$ cat src/rtl/dram_ring_scheduler.sv
// rtl/dram_ring_scheduler.sv - MIG app/UI port sequencer treating the whole SDRAM as a ring buffer
module dram_ring_scheduler #(
   parameter int ADDR_WIDTH  = 24,
   parameter int DATA_WIDTH  = 128,
   parameter int MAX_BURST   = 128,
   parameter int MIN_BURST   = 32,
   parameter int MAX_PENDING = 31
) (
   input  logic                  uiclk,
   input  logic                  reset,
   input  logic                  wr_valid,
   input  logic                  wr_level_ok,
   input  logic [DATA_WIDTH-1:0] wr_data,
   output logic                  wr_rden,
   input  logic                  rd_space_ok,
   input  logic                  app_rdy,
   input  logic                  app_wdf_rdy,
   input  logic                  app_rd_data_valid,
   output logic                  app_en,
   output logic [2:0]            app_cmd,
   output logic [ADDR_WIDTH-1:0] app_addr,
   output logic [DATA_WIDTH-1:0] app_wdf_data,
   output logic                  app_wdf_wren,
   output logic [ADDR_WIDTH:0]   mem_free,
   output logic [5:0]            rd_pending,
   output logic                  underflow_err,
   output logic [1:0]            state
);

   localparam int BW = $clog2(MAX_BURST) + 1;
   localparam logic [ADDR_WIDTH:0]   RING       = {1'b1, {ADDR_WIDTH{1'b0}}};
   localparam logic [ADDR_WIDTH:0]   RING_M1    = {1'b0, {ADDR_WIDTH{1'b1}}};
   localparam logic [ADDR_WIDTH:0]   FREE_ONE   = {{ADDR_WIDTH{1'b0}}, 1'b1};
   localparam logic [ADDR_WIDTH:0]   MIN_LVL    = (ADDR_WIDTH+1)'(MIN_BURST);
   localparam logic [ADDR_WIDTH-1:0] PTR_ONE    = ADDR_WIDTH'(1);
   localparam logic [BW-1:0]         BURST_ONE  = BW'(1);
   localparam logic [BW-1:0]         BURST_LAST = BW'(MAX_BURST - 1);
   localparam logic [5:0]            PEND_ONE   = 6'd1;
   localparam logic [5:0]            PEND_MAX   = 6'(MAX_PENDING);
   localparam logic [5:0]            PEND_LAST  = 6'(MAX_PENDING - 1);

   typedef enum logic [1:0] {
      IDLE = 2'b00,
      WR   = 2'b01,
      RD   = 2'b10
   } state_t;

   state_t                cur_state;
   logic                  last_grant_rd;
   logic [BW-1:0]         burst_cnt;
   logic [ADDR_WIDTH-1:0] wr_ptr;
   logic [ADDR_WIDTH-1:0] rd_ptr;
   logic [ADDR_WIDTH:0]   used;
   logic                  wr_ok, rd_ok, wr_slot, rd_slot, burst_done, wr_exit, rd_exit;

   assign used       = RING - mem_free;
   assign wr_ok      = wr_level_ok & app_wdf_rdy & (mem_free >= MIN_LVL);
   assign rd_ok      = rd_space_ok & (rd_pending == 6'd0) & (used >= MIN_LVL);
   assign wr_slot    = (cur_state == WR) & app_rdy & app_wdf_rdy & wr_valid & (mem_free != '0);
   assign rd_slot    = (cur_state == RD) & app_rdy & (mem_free != RING) & (rd_pending < PEND_MAX);
   assign burst_done = (burst_cnt == BURST_LAST);
   assign wr_exit    = ~wr_valid | ~app_wdf_rdy | (mem_free <= FREE_ONE) | (wr_slot & burst_done);
   assign rd_exit    = ~rd_space_ok | (mem_free >= RING_M1) | (rd_pending >= PEND_LAST)
                     | (rd_slot & burst_done);

   // The FIFO pop must not happen while the slot it feeds is being discarded by reset.
   assign wr_rden = wr_slot & ~reset;
   assign state   = cur_state;

   always_ff @(posedge uiclk) begin
      if (reset) begin
         cur_state     <= IDLE;
         last_grant_rd <= 1'b1;
         burst_cnt     <= '0;
         wr_ptr        <= '0;
         rd_ptr        <= '0;
         mem_free      <= RING;
         rd_pending    <= '0;
         underflow_err <= 1'b0;
         app_en        <= 1'b0;
         app_cmd       <= 3'b000;
         app_addr      <= '0;
         app_wdf_data  <= '0;
         app_wdf_wren  <= 1'b0;
      end else begin
         case (cur_state)
            IDLE: begin
               if (wr_ok && (!rd_ok || last_grant_rd)) begin
                  cur_state     <= WR;
                  last_grant_rd <= 1'b0;
                  burst_cnt     <= '0;
               end else if (rd_ok) begin
                  cur_state     <= RD;
                  last_grant_rd <= 1'b1;
                  burst_cnt     <= '0;
               end
            end
            WR:      if (wr_exit) cur_state <= IDLE;
            RD:      if (rd_exit) cur_state <= IDLE;
            default: cur_state <= IDLE;
         endcase

         // Command registers only advance when the MIG has taken the previous one.
         if (app_rdy) begin
            if (wr_slot) begin
               app_en       <= 1'b1;
               app_cmd      <= 3'b000;
               app_addr     <= wr_ptr;
               app_wdf_data <= wr_data;
            end else if (rd_slot) begin
               app_en   <= 1'b1;
               app_cmd  <= 3'b001;
               app_addr <= rd_ptr;
            end else begin
               app_en <= 1'b0;
            end
         end

         if (wr_slot)          app_wdf_wren <= 1'b1;
         else if (app_wdf_rdy) app_wdf_wren <= 1'b0;

         if (wr_slot) begin
            wr_ptr    <= wr_ptr + PTR_ONE;
            mem_free  <= mem_free - FREE_ONE;
            burst_cnt <= burst_cnt + BURST_ONE;
         end else if (rd_slot) begin
            rd_ptr    <= rd_ptr + PTR_ONE;
            mem_free  <= mem_free + FREE_ONE;
            burst_cnt <= burst_cnt + BURST_ONE;
         end

         case ({rd_slot, app_rd_data_valid})
            2'b10:   rd_pending <= rd_pending + PEND_ONE;
            2'b01: begin
               if (rd_pending != 6'd0) rd_pending    <= rd_pending - PEND_ONE;
               else                    underflow_err <= 1'b1;
            end
            default: rd_pending <= rd_pending;
         endcase
      end
   end

endmodule
$ cat config.mk
export PLATFORM = asap7
export DESIGN_NAME = dram_ring_scheduler
export DESIGN_NICKNAME = d
export VERILOG_FILES = /design/src/rtl/dram_ring_scheduler.sv
export SDC_FILE = /design/constraint.sdc
export NUM_CORES = 1
export LEC_CHECK = 0
export BUFFER_PORTS_ARGS = -buffer_cell BUFx2_ASAP7_75t_R
export CAP_MARGIN = 20
export CORE_ASPECT_RATIO = 0.75
export CORE_MARGIN = 1
export CORE_UTILIZATION = 40
export CORNER = BC
export DETAILED_ROUTE_END_ITERATION = 6
export PLACE_DENSITY = 0.68
export SYNTH_ARGS = -nofsm -noshare
export SYNTH_HDL_FRONTEND = slang
export SYNTH_SLANG_ARGS = --single-unit
$ cat constraint.sdc
# times in ps, capacitances in fF
create_clock -name uiclk -period 280 [get_ports uiclk]
set_input_delay 28 -clock uiclk [delete_from_list [all_inputs] [get_ports uiclk]]
set_output_delay 28 -clock uiclk [all_outputs]
set_load 0.5 [all_outputs]
# Word-level counts from Yosys, hierarchy flattened
# Cells that the tools add are included.
# classes
add_sub_neg	8
n_mul	0
div	0
order_cmp	6
eq_ne	10
shift	0
n_mux	24
bitwise	26
n_reduce_logical	21
# op_table
operator	n
$ge 25x6->1 const B	2
$mux 25	2
$add 24x1->24 const B	2
$mux 24	2
$mux 8	5
$add 25x1->25 const B	1
$ge 25x24->1 const B	1
$le 25x1->1 const B	1
$ne 25x25->1 const B	1
$reduce_bool 25->1	1
$sub 25x1->25 const B	1
$sub 25x25->25 const A	1
$and 1x1->1	14
$reduce_and 2->1	7
$pmux 6 s2	1
$add 8x1->8 const B	1
$eq 8x7->1 const B	1
$mux 2	4
$reduce_bool 2->1	4
$add 6x1->6 const B	1
$ge 6x5->1 const B	1
$logic_not 6->1	1
$lt 6x5->1 const B	1
$mux 1	6
other kinds (18)	33
# totals
regBits	248
latchBits	0
mem_bits_rw	0
rom_bits	0
inputBits	136
mem_count	0

# Depth between registers and ports, before layout
# logic_depth
depth_word	10
mapped_depth	13
ltp_nobuf	10

# Least setup slack after synthesis
# No wires, ideal clock.
# synth_timing
path_kind	flip-flop to flip-flop
from	register mem_free[6]
to	register cur_state[1], in the netlist state[1]
arrival_time_ps	296.1
t_required_ps	269.9
path_slack_ps	-26.2
path_stages_with_launch	9
path_cell_list	DFFHQNx1 -> AND4x1 -> AND3x2 -> AND5x1 -> XNOR2x2 -> OR4x1 -> OR4x1 -> OA211x2 -> OA211x2
# synth_via
elab_chain_cells	8
word_cells_on_any_way	28
classes_between	add/sub: 1; order compare: 4; eq/ne: 4; mux: 2; bitwise: 12; reduce/logical: 5
# synth_rtl
element	line	text
start: declaration	24	output logic [ADDR_WIDTH:0] mem_free,
start signal: assignment	124	mem_free <= mem_free - FREE_ONE;
start signal: assignment	128	mem_free <= mem_free + FREE_ONE;
$sub 25x25->25	56	assign used = RING - mem_free;
$ge 25x6->1	58	assign rd_ok = rd_space_ok & (rd_pending == 6'd0) & (used >= MIN_LVL);
$and 1x1->1	58	
$logic_not 1->1	88	if (wr_ok && (!rd_ok || last_grant_rd)) begin
$logic_or 1x1->1	88	
$logic_and 1x1->1	88	
$ne 3x3->1 (no source line) / $mux 2 (equally long branches)	--	
$reduce_and 3->1 (no source line) / $pmux 2 s3 (equally long branches)	--	
end signal: assignment	89	cur_state <= WR;
end signal: assignment	93	cur_state <= RD;
end signal: assignment	98	WR: if (wr_exit) cur_state <= IDLE;
end: declaration	48	state_t cur_state;
# Parallel ways exist; a longest one is shown, timed or not.
# A chain may end at the register's enable or synchronous reset.

# Worst setup path in the final report
# layout_timing
from	register mem_free[1]
to	register burst_cnt[3]
# layout_via
elab_chain_cells	10
word_cells_on_any_way	20
classes_between	add/sub: 1; order compare: 2; eq/ne: 1; mux: 4; bitwise: 5; reduce/logical: 7
# layout_rtl
element	line	text
$sub 25x25->25	56	
$ge 25x6->1	58	
$and 1x1->1	58	
$logic_not 1->1	88	
$logic_or 1x1->1	88	
$logic_and 1x1->1	88	
$mux 8	88	
$mux 8	86	case (cur_state)
$mux 8	126	end else if (rd_slot) begin
$mux 8	122	if (wr_slot) begin
end signal: assignment	125	burst_cnt <= burst_cnt + BURST_ONE;
end signal: assignment	129	burst_cnt <= burst_cnt + BURST_ONE;
end: declaration	50	logic [BW-1:0] burst_cnt;
# Parallel ways exist; a longest one is shown, timed or not. The select of a mux whose other input is x is not followed.

==> flow_summary.toml <==
[run_status]
status = "finished with violations"
failed_checks = "negative setup slack"

[die]
die_area_um2 = 507
core_um2 = 414
io_pins = 328
num_rows = 65
die_y_um = 19.8
fp.dieW_um = 25.7
start_util_pct = 40.6

[timing]
rsz0062_at_grt = "yes"
min_period_ps = 290
final.period_utilization_pct = 103
setup_viol = 25
finalMaxSlewViolations = 0
max_freq_mhz = 3450
slew-limit-headroom_pct = 64.2
layout_setup_ws_ps = -9.66
worst_pin_slew_ps = 115
hold_violations = 0
fin_skew_ps = 8.25

[detailed_routing]
wl_per_cell_um = 2.20
m2Wirelength_um = 1780
final_antenna_net_count = 0
first_pass_iters = 4
dr.first_iter.drc_count = 405
post-route-drc-count = 0
dr_total_vias = 13800
viasPerCell = 7.05
drt_wl_total_um = 4310
dr_wl_m4_um = 492
dr_wl_m3_um = 1830

[setup_path]
cp-startpoint = "mem_free[1]$_SDFFE_PP0P_"
r2r_slack_ps = -10
timing.rr.start = "mem_free[1]$_SDFFE_PP0P_"
cp.arrival_ps = 337
worstPathMaxFanout = 7
cp-start-kind = "register"
critPathRequiredTime_ps = 327
end_kind = "register"
crit_type = "reg2reg"

[clock_network]
cts_buffer_depth = 3
cts_tree = "done"
cts_max_level = 1
clk_latency_ps = 65
clk_pin_slew_ps = 18
cts.sink_count = 246
numCtsBuffers = 15
cts-root-buf = "BUFx8"

[placement]
hpwl_um = 3090
pre_cts_ws_ps = -14.7
placed_area_um2 = 201
place.port_buffers = 325
placedCellCount = 1786
place_congestion = 0.589

[global_route]
grt_overflow = 0
grt_max_degree = 54
track_usage_pct = 9.76
first_global_vias = 12200
grt_pass1_wl_um = 6510

[yosys]
synthTopCellsByArea = "DFFHQNx1 (43%), OA211x2 (9.7%), OR2x2 (7.8%)"
syn_inst = 1301
synthDistinctLibCells = 40
synthDominantCellAreaShare_pct = 42.7
synth-main-ff-cell = "DFFHQNx1"
synth.avg_cell_area_um2 = 0.129
synth_seq_cells = 246
yosysMostFrequentCell = "DFFHQNx1"
yosysSeqAreaShare_pct = 42.7
synth_top_area_cell = "DFFHQNx1"
yosys-top-cells-count = "DFFHQNx1 (246), INVx1 (207), OR2x2 (149)"
syn_area_um2 = 168
async_flop_share_pct = 0
yosysWarnings = 1

[layout]
final_cells = 1957
postLayoutCellArea_um2 = 220
area_delta_synth_final_pct = 30.7
layout.nets = 1956
diodes = 0
drive_above_1_share_pct = 60.4
postLayoutCoreUtil_pct = 53.0

[min_path]
hold_start = "reset"
holdCritPathClass = "in2reg"

[job]
cap_violations = 0

[power]
ir_drop_mv = 4.59
leakage_nw = 169
p_per_area_nw_per_um2 = 14900
==> what timing repair did <==
item,in CTS,in global routing
setup buffers,18,6
pin swaps,26,22
setup endpoints to repair,21,104
hold buffers,102,20
resized for setup,11,21
hold endpoints to repair,101,20
==> state kept, by name (all words and copies together), names as in the netlist <==
| register | flops |
|---|---|
| burst_cnt | 8 |
| state | 2 |
| mem_free | 25 |
| rd_pending | 6 |
| underflow_err | 1 |
| app_addr | 24 |
| rd_ptr | 24 |
| app_wdf_data | 128 |
| app_cmd | 1 |
| app_en | 1 |
| wr_ptr | 24 |
| last_grant_rd | 1 |
| app_wdf_wren | 1 |
==> per-stage QoR <==
| step | hold WS, ps | TNS (ps) | total power [mW] |
|---|---|---|---|
| after floorplan | 39.3 | -150 | 1.96 |
| after global placement | 45.6 | -120 | 2.16 |
| after detailed placement | 45.0 | -153 | 2.17 |
| after CTS | 0.0630 | -31.2 | 3.27 |
| after global routing | 0.0347 | -123 | 3.34 |
| final | 1.97 | -84.6 | 3.26 |
==> worst paths after layout <==
path	endpoint	cells past startpoint
worst max-delay path	burst_cnt[3]$_SDFFE_PP0P_	9
worst min-delay path	mem_free[24]$_SDFFE_PP1P_	3
worst max register to register	burst_cnt[3]$_SDFFE_PP0P_	9
worst min register to register	burst_cnt[7]$_SDFFE_PP0P_	1
==> cells by family after synthesis <==
| family | synth area share (%) |
|---|---|
| other | 0.0260 |
| adder cells (fa/ha/maj) | 0.121 |
| flip-flops | 42.7 |
| AO/OA/AOI/OAI | 18.8 |
| buffers and inverters | 9.73 |
| AND/OR/NAND/NOR | 23.5 |
| XOR/XNOR | 5.08 |
==> report_power, final <==
| part | switching [mW] | total (mW) | internal, mW |
|---|---|---|---|
| logic | 0.340 | 0.776 | 0.436 |
| registers | 0.0194 | 1.41 | 1.39 |
| clock network | 0.489 | 1.08 | 0.586 |
==> layer usage <==
metal	global-route usage, %	up-vias
M1	-	5372
M6	0	2
M7	0	-
M2	24.7	7227
M5	2.22	2
M4	3.00	204
M3	17.8	983
==> layout by cell type (no fill, tap or decap), types with 40 or more instances in the layout <==
master and n:
BUFx2 448, DFFHQNx1 243, INVx1 206, OR2x2 149
OA211x2 140, BUFx3 124, AND2x2 47, OA21x2 46
AND3x1 45, NOR2x1 40
==> layout make-up <==
type / instances / area, um2
tie cells: 2 / 0.0875
inverters: 207 / 9.08
clock buffers: 21 / 5.74
multi-input cells: 752 / 81.4
flip-flops and latches: 246 / 71.8
well taps: 130 / 3.79
repair buffers: 595 / 47.1
fillers: 1970 / 195
clock inverters: 4 / 0.569
==> critical path, stage by stage, from the launching register on <==
cell	delay (ps)
DFFHQNx1	45
BUFx3	17
AND5x2	29
AND4x1	25
AND4x1	27
XNOR2x2	26
OR4x1	25
OR4x1	31
AO21x2	30
AOI211x1	13
Power figures use the tool's default switching activity.
